### src/rtl/mem_read_arbiter.sv
// Round-robin arbiter sharing one go/ds memory-read controller among NREQ requesters.
// Latency: req sampled in IDLE -> go next cycle; ds in WAIT -> done/err pulse next cycle.
// Backpressure: req is level-held until done/err; new requests wait for the next IDLE cycle.
module mem_read_arbiter #(
    parameter int NREQ    = 4,
    parameter int TIMEOUT = 16
) (
    input  logic            clk,
    input  logic            reset,
    input  logic [NREQ-1:0] req,
    output logic [NREQ-1:0] gnt,
    output logic            done,
    output logic            err,
    output logic            busy,
    output logic            go,
    input  logic            ds
);
    localparam int PW = (NREQ > 1) ? $clog2(NREQ) : 1;
    localparam int CW = $clog2(TIMEOUT);

    typedef enum logic [2:0] {
        S_IDLE  = 3'd0,
        S_ISSUE = 3'd1,
        S_WAIT  = 3'd2,
        S_DONE  = 3'd3,
        S_ERR   = 3'd4
    } state_t;

    state_t          state;
    state_t          state_nxt;
    logic [PW-1:0]   ptr;
    logic [PW-1:0]   win;
    logic [PW-1:0]   pick;
    logic            pick_vld;
    logic [CW-1:0]   cnt;
    logic            cnt_max;
    int              j;

    assign cnt_max = (cnt == CW'(TIMEOUT - 1));

    // First set request bit searching ptr, ptr+1, ... with wrap at NREQ.
    always_comb begin
        pick     = '0;
        pick_vld = 1'b0;
        j        = 0;
        for (int i = 0; i < NREQ; i++) begin
            j = int'(ptr) + i;
            if (j >= NREQ) begin
                j = j - NREQ;
            end
            if (!pick_vld && req[PW'(j)]) begin
                pick_vld = 1'b1;
                pick     = PW'(j);
            end
        end
    end

    always_ff @(posedge clk) begin
        if (reset) begin
            state <= S_IDLE;
        end else begin
            state <= state_nxt;
        end
    end

    always_comb begin
        state_nxt = state;
        case (state)
            S_IDLE:  if (pick_vld) state_nxt = S_ISSUE;
            S_ISSUE: state_nxt = S_WAIT;
            S_WAIT: begin
                if (ds) begin
                    state_nxt = S_DONE;
                end else if (cnt_max) begin
                    state_nxt = S_ERR;
                end
            end
            S_DONE:  state_nxt = S_IDLE;
            S_ERR:   state_nxt = S_IDLE;
            default: state_nxt = S_IDLE;
        endcase
    end

    always_comb begin
        go   = (state == S_ISSUE);
        done = (state == S_DONE);
        err  = (state == S_ERR);
        busy = (state != S_IDLE);
    end

    // Grant, winner index, rotation pointer and WAIT cycle counter.
    always_ff @(posedge clk) begin
        if (reset) begin
            ptr <= '0;
            win <= '0;
            cnt <= '0;
            gnt <= '0;
        end else begin
            case (state)
                S_IDLE: begin
                    if (pick_vld) begin
                        gnt <= {{(NREQ-1){1'b0}}, 1'b1} << pick;
                        win <= pick;
                    end
                end
                S_ISSUE: cnt <= '0;
                S_WAIT: begin
                    if (!ds && !cnt_max) begin
                        cnt <= cnt + 1'b1;
                    end
                end
                S_DONE, S_ERR: begin
                    ptr <= (win == PW'(NREQ - 1)) ? '0 : win + 1'b1;
                    gnt <= '0;
                end
                default: ;
            endcase
        end
    end
endmodule

### config.mk
export PLATFORM = asap7
export DESIGN_NAME = mem_read_arbiter
export DESIGN_NICKNAME = d
export VERILOG_FILES = /design/src/rtl/mem_read_arbiter.sv
export SDC_FILE = /design/constraint.sdc
export NUM_CORES = 1
export LEC_CHECK = 0
export BUFFER_PORTS_ARGS = -buffer_cell BUFx2_ASAP7_75t_R
export CORE_ASPECT_RATIO = 0.9
export CORE_UTILIZATION = 30
export CORNER = BC
export CTS_BUF_LIST = BUFx4_ASAP7_75t_R BUFx8_ASAP7_75t_R BUFx16f_ASAP7_75t_R
export DETAILED_ROUTE_END_ITERATION = 8
export PLACE_DENSITY = 0.59
export RECOVER_POWER = 50
export SKIP_LAST_GASP = 1
export SLEW_MARGIN = 20
export SYNTH_ARGS = -nofsm -noshare
export SYNTH_HDL_FRONTEND = slang
export SYNTH_SLANG_ARGS = --single-unit
### constraint.sdc
# times in ps, capacitances in fF
create_clock -name clk -period 225 [get_ports clk]
set_input_delay 11.25 -clock clk [delete_from_list [all_inputs] [get_ports clk]]
set_output_delay 11.25 -clock clk [all_outputs]
set_load 1 [all_outputs]
==> reports/results.txt, run 1 <==
WL M3: 96 um
Die X: 8.79 um
Cells after Synth: 102
Psw: 0.0787 mW
fin crit period: 182 ps
synthesized flop and latch total: 15
synth warn: 1
diodes inserted: 0
TritonCTS Buffers: 3
Max Clk Rate: 5500 MHz
setup violators final: 0
root buf cell: BUFx4
grt total ovfl: 0
CTS clk-pin slew, worst paths: 14 ps
WS Path Type: register to output port
antenna viol nets, final: 0
wire length on M4: 17 um
All-Layer GR Usage: 3.82%
hpwl dp: 166 um
Worst Path Arrival: 170 ps
number of vias per cell: 5.67
RR Startpoint: state[1]
combinational family with the most area after synthesis: compound AO/OA/AOI/OAI gates
total clock sinks: 15
critical path's slowest cell: DFFHQNx1
synthesized area per cell: 0.122 um^2
global-route wire length before repair: 361 um
drt drc: 0
synthesized-area fraction occupied by adder cells: 0%
IO Port Bufs: 14
Post-Place Setup Slack: 45.5 ps
crit path from: state[1]
gp weighted congestion: 0.504
RSZ-0062 raised after global routing: no
CP max FO: 11
CP max stage delay: 64 ps
Worst Tran Pin Value: 70.5 ps
PostCTS Resize Cnt: 0
Layout fillers: 212
leakage power total: 8.43 nW
crit-path cells: NAND2x1, OR2x2, INVx1, BUFx2
Area growth syn-to-layout: 19.1%
post-synthesis simple-gate area fraction: 26.3%
XOR/XNOR Fraction of Synth Area: 1.29%
Worst slew margin: 78.0%
share of cells above drive strength 1: 36.4%
Yosys cell types: 25
Placeable Area: 40.1 um^2
final hold viol count: 0
Placed Cells: 155
row count: 22
commonest non-fill, non-tap cell in the layout: INVx1
status: finished clean
Setup TNS: 0 ps
maximum VDD drop: 0.00386 V
CP required: 214 ps
commonest non-fill, non-tap cells in the layout: INVx1, BUFx2, DFFHQNx1
M2 WL: 98 um
Seq pwr share: 47.4%
Comb pwr share: 26.6%
TritonCTS clock tree: built
synthesized cell area: 12.4 um^2
Starting Density: 31.0%
crit share post-route: 80.8%
sw frac: 30.0%
CP endpoint kind: output port
Final Max Tran Viols: 0
Max Cap Viol: 0
die height: 8.11 um
wire length per cell: 1.32 um
maximum number of pins on one net before global-route repair: 12
First-pass DRT Iterations: 4
starting DRC count in detailed routing: 14
final worst slack: 43.3 ps
Worst-Skew Late Latency: 37 ps
Tot Pwr: 0.262 mW
post-synthesis compound-gate area fraction: 26.8%
# IOs: 15
final wirelength: 214 um
Hold Crit Class: input port to register
Seq/Total Area, Yosys: 35.2%
H-tree levels: 1
skew final: 1.46 ps
via count: 919
# nets final: 126
Hold WS: 5.24 ps
vias in the first global route: 868
Die ar.: 71.2 um^2
clock share of power: 26.0%
Power Density: 17700 nW/um^2
Max clock buf depth: 2
fin cells: 162
total nets after synthesis: 109
HP Start: ds
Internal Power: 0.183 mW
Startpoint Class: register
-- power groups by stage --
stage | clock (mW) | sequential, mW | combinational [mW]
after floorplan | 0 | 0.124 | 0.0615
after global placement | 0 | 0.127 | 0.0687
after detailed placement | 0 | 0.128 | 0.0688
after CTS | 0.0694 | 0.124 | 0.0701
after global routing | 0.0721 | 0.125 | 0.0734
final | 0.0680 | 0.124 | 0.0698
-- final timing paths --
| path | endpoint | cells past startpoint | slack [ps] |
|---|---|---|---|
| worst max-delay path | err | 4 | 43 |
| worst min-delay path | state[2] | 4 | 5 |
| worst max register to register | gnt[0] | 4 | 51 |
| worst min register to register | cnt[3] | 2 | 49 |
-- flip-flops by register name, indices dropped and copies added, names as in the netlist --
register	count
cnt	4
win	2
ptr	2
gnt	4
state	3
-- critical path, delay by kind of cell, from the launching register on --
| kind | cells | cell delay [ps] |
|---|---|---|
| DFF | 1 | 64 |
| buffers and inverters | 2 | 21 |
| and+or+nand+nor | 2 | 47 |
-- Yosys cell counts (all sizes together) --
| cell | n | area share [%] |
|---|---|---|
| AND2 | 2 | 1.4 |
| AO221 | 2 | 2.3 |
| XOR2 | 1 | 1.3 |
| OR5 | 1 | 0.94 |
| OR2 | 3 | 2.1 |
| NOR2 | 6 | 4.2 |
| BUF | 5 | 4.1 |
| AO21 | 6 | 4.2 |
| AND3 | 3 | 2.1 |
| AND5 | 1 | 0.94 |
| OA211 | 7 | 6.6 |
| AOI21 | 4 | 3.8 |
| OR3 | 4 | 2.9 |
| AND4 | 2 | 1.8 |
| INV | 18 | 6.3 |
| AO33 | 4 | 4.7 |
| OA21 | 3 | 2.5 |
| OR4 | 2 | 1.6 |
| DFFHQN | 15 | 35 |
| NAND2 | 8 | 5.6 |
| OAI21 | 3 | 2.8 |
| NAND3 | 2 | 2.6 |
-- through the flow --
| step | util [%] | instance area [um^2] |
|---|---|---|
| global route | 36.9 | 14.8 |
| floorplan | - | 12.4 |
| global placement | 35.5 | 14.2 |
| finish | 36.9 | 14.8 |
| CTS | 36.9 | 14.8 |
| detailed placement | 35.5 | 14.2 |
-- metal layers --
| layer | global-route usage, % | share of wire, % | vias up |
|---|---|---|---|
| M1 | - | - | 389 |
| M2 | 8.73 | 46 | 491 |
| M3 | 7.19 | 45 | 36 |
| M4 | 2.26 | 7.9 | 3 |
| M5 | 0.483 | 0.47 | 0 |
| M6 | 0 | 0 | 0 |
| M7 | 0 | 0 | - |
-- what timing repair did --
| item | CTS | global route |
|---|---|---|
| setup endpoints to repair | 0 | 0 |
| hold endpoints to repair | 6 | 0 |
| setup buffers | 0 | 0 |
| hold buffers | 3 | 0 |
-- cells by family after synthesis --
family / count (synthesis)
buf+inv: 23
simple gates: 34
flops: 15
xor+xnor: 1
compound gates: 29
-- layout make-up --
cell class | count | area [um^2] | share of cell area [%]
multi-input cells | 64 | 6.77 | 45.7
flip-flops and latches | 15 | 4.37 | 29.5
well taps | 44 | 1.28 | 8.66
repair buffers | 17 | 1.24 | 8.37
inverters | 18 | 0.787 | 5.31
clock buffers | 3 | 0.306 | 2.07
clock inverters | 1 | 0.0583 | 0.394
(Power assumes the default switching activity.)
==> run 2, diff against run 1 <==
PLACE_DENSITY = 0.61   (was 0.59)
clock period = 150 ps   (was 225 ps; I/O delays follow)
==> run 2 against run 1 <==
  * The flow now finishes with violations (setup timing)
  * First-iteration DRC count increased by 14%
  * Utilization increased by 9.7 points
  * Clock skew decreased by 0.18 ps
  * Final cell count increased by 15%
  * Critical path type unchanged
  * Largest cell class unchanged
==> reports/results.txt, run 2 (synthesized netlist as in run 1, its figures left out) <==
status: finished with violations
failing checks: setup timing
skew final: 1.28 ps (-0.182 ps)
total clock sinks: 15 (unchanged)
critical path's slowest cell: DFFHQNx1
Worst slew margin: 89.3% (+11 points)
Starting Density: 31.0% (unchanged)
WS Path Type: register to output port
starting DRC count in detailed routing: 16 (+2)
final core utilization: 46.6% (+9.7 points)
final hold viol count: 0 (unchanged)
row count: 22 (unchanged)
leakage power total: 13.5 nW (+60%)
# IOs: 15 (unchanged)
die height: 8.11 um (unchanged)
Hold WS: 3.76 ps (-1.48 ps)
Die ar.: 71.2 um^2 (unchanged)
grt total ovfl: 0 (unchanged)
Die X: 8.79 um (unchanged)
# nets final: 151 (+20%)
vias in the first global route: 990 (+14%)
TritonCTS Buffers: 3 (unchanged)
crit share post-route: 106%
final worst slack: -8.52 ps (-51.8 ps)
commonest non-fill, non-tap cells in the layout: BUFx3, INVx1, DFFHQNx1
First-pass DRT Iterations: 3 (-1)
Hold Crit Class: input port to register
CP endpoint kind: output port
Worst Tran Pin Value: 34.3 ps (-36.3 ps)
commonest non-fill, non-tap cell in the layout: BUFx3
CP max FO: 4 (-7)
All-Layer GR Usage: 4.66% (+0.84 points)
Max Cap Viol: 0 (unchanged)
hpwl dp: 195 um (+18%)
wire length per cell: 1.36 um (+2.8%)
CP required: 143 ps (-71 ps)
DR top layer: M5
Post-Place Setup Slack: -6.35 ps (-51.9 ps)
setup violators final: 11 (+11)
diodes inserted: 0 (unchanged)
IO Port Bufs: 14 (unchanged)
via count: 1044 (+14%)
crit-path cells: INVx1, OR3x2, BUFx6f, INVx2, BUFx3
Worst Path Arrival: 151 ps (-19 ps)
fin crit period: 159 ps
H-tree levels: 1 (unchanged)
CP max stage delay: 48 ps (-16 ps)
Max clock buf depth: 2 (unchanged)
wire length on M4: 17 um (unchanged)
RSZ-0062 raised after global routing: yes
number of vias per cell: 5.58 (-1.6%)
gp weighted congestion: 0.517 (+2.6%)
maximum number of pins on one net before global-route repair: 9 (-3)
CP top delay family: flip-flops
antenna viol nets, final: 0 (unchanged)
global-route wire length before repair: 426 um (+18%)
Power Density: 24900 nW/um^2 (+41%)
maximum VDD drop: 0.00607 V (+57%)
CTS clk-pin slew, worst paths: 13 ps (about the same)
root buf cell: BUFx4
Placeable Area: 40.1 um^2 (unchanged)
Worst-Skew Late Latency: 37 ps (about the same)
Final Max Tran Viols: 0 (unchanged)
M2 WL: 112 um (+14%)
WL M3: 119 um (+24%)
Startpoint Class: register
CP bufs+invs: 4 (+2)
share of cells above drive strength 1: 56.6% (+20 points)
biggest registers after layout: cnt x4, gnt x4, state x3
TritonCTS clock tree: built
Area growth syn-to-layout: 50.3%
final wirelength: 254 um (+19%)
drt drc: 0 (unchanged)
Max Clk Rate: 6310 MHz
==> run 2: final cells by class <==
class,count,area (um^2)
repair buffers,42,4.13
well taps,44,1.28
multi-input cells,64,7.65
clock buffers,4,0.408
inverters,18,0.831
flip-flops and latches,15,4.39
fillers,213,21.4
==> run 2: path summary, 6_finish.rpt <==
check | start | end | slack, ps | depth (start not counted)
worst max-delay path | state[2] | done | -9 | 5
worst min-delay path | reset | cnt[1] | 4 | 4
worst max register to register | state[1] | gnt[2] | -8 | 6
worst min register to register | gnt[3] | gnt[3] | 51 | 2
==> run 2: tightest hold or removal path: stages <==
cell	delay, ps
BUFx2	10
BUFx2	15
NOR2x1	6
AO21x1	13
==> run 2: metal layers <==
| layer | vias to the layer above | GRT usage [%] |
|---|---|---|
| M2 | 554 | 10.8 |
| M1 | 438 | - |
| M3 | 44 | 8.87 |
| M5 | 0 | 1.57 |
| M6 | 0 | 0 |
| M4 | 8 | 1.50 |
| M7 | - | 0 |
==> run 2: repair_timing <==
action | CTS | global route
hold endpoints to repair | 6 | 0
gates cloned | 0 | 0
pin swaps | 4 | 10
setup endpoints to repair | 11 | 18
setup buffers | 9 | 1
gates resized for setup | 16 | 12
hold buffers | 3 | 0
==> run 2: power by group <==
| part | internal (mW) | switching [mW] | total (mW) |
|---|---|---|---|
| clock | 0.0635 | 0.0473 | 0.111 |
| combinational | 0.0993 | 0.0736 | 0.173 |
| sequential | 0.172 | 0.0110 | 0.183 |
| total | 0.334 | 0.132 | 0.466 |
==> run 2: through the flow <==
step                      cell area, um^2  setup TNS (ps)  power, mW  std cells
after floorplan                      12.7           -35.0      0.283        102
after global placement               15.9           -30.0      0.314        170
after detailed placement             15.9           -45.7      0.316        170
after CTS                            18.0           -61.4      0.453        186
after global routing                 18.7            -100      0.482        187
final                                18.7           -60.4      0.466        187
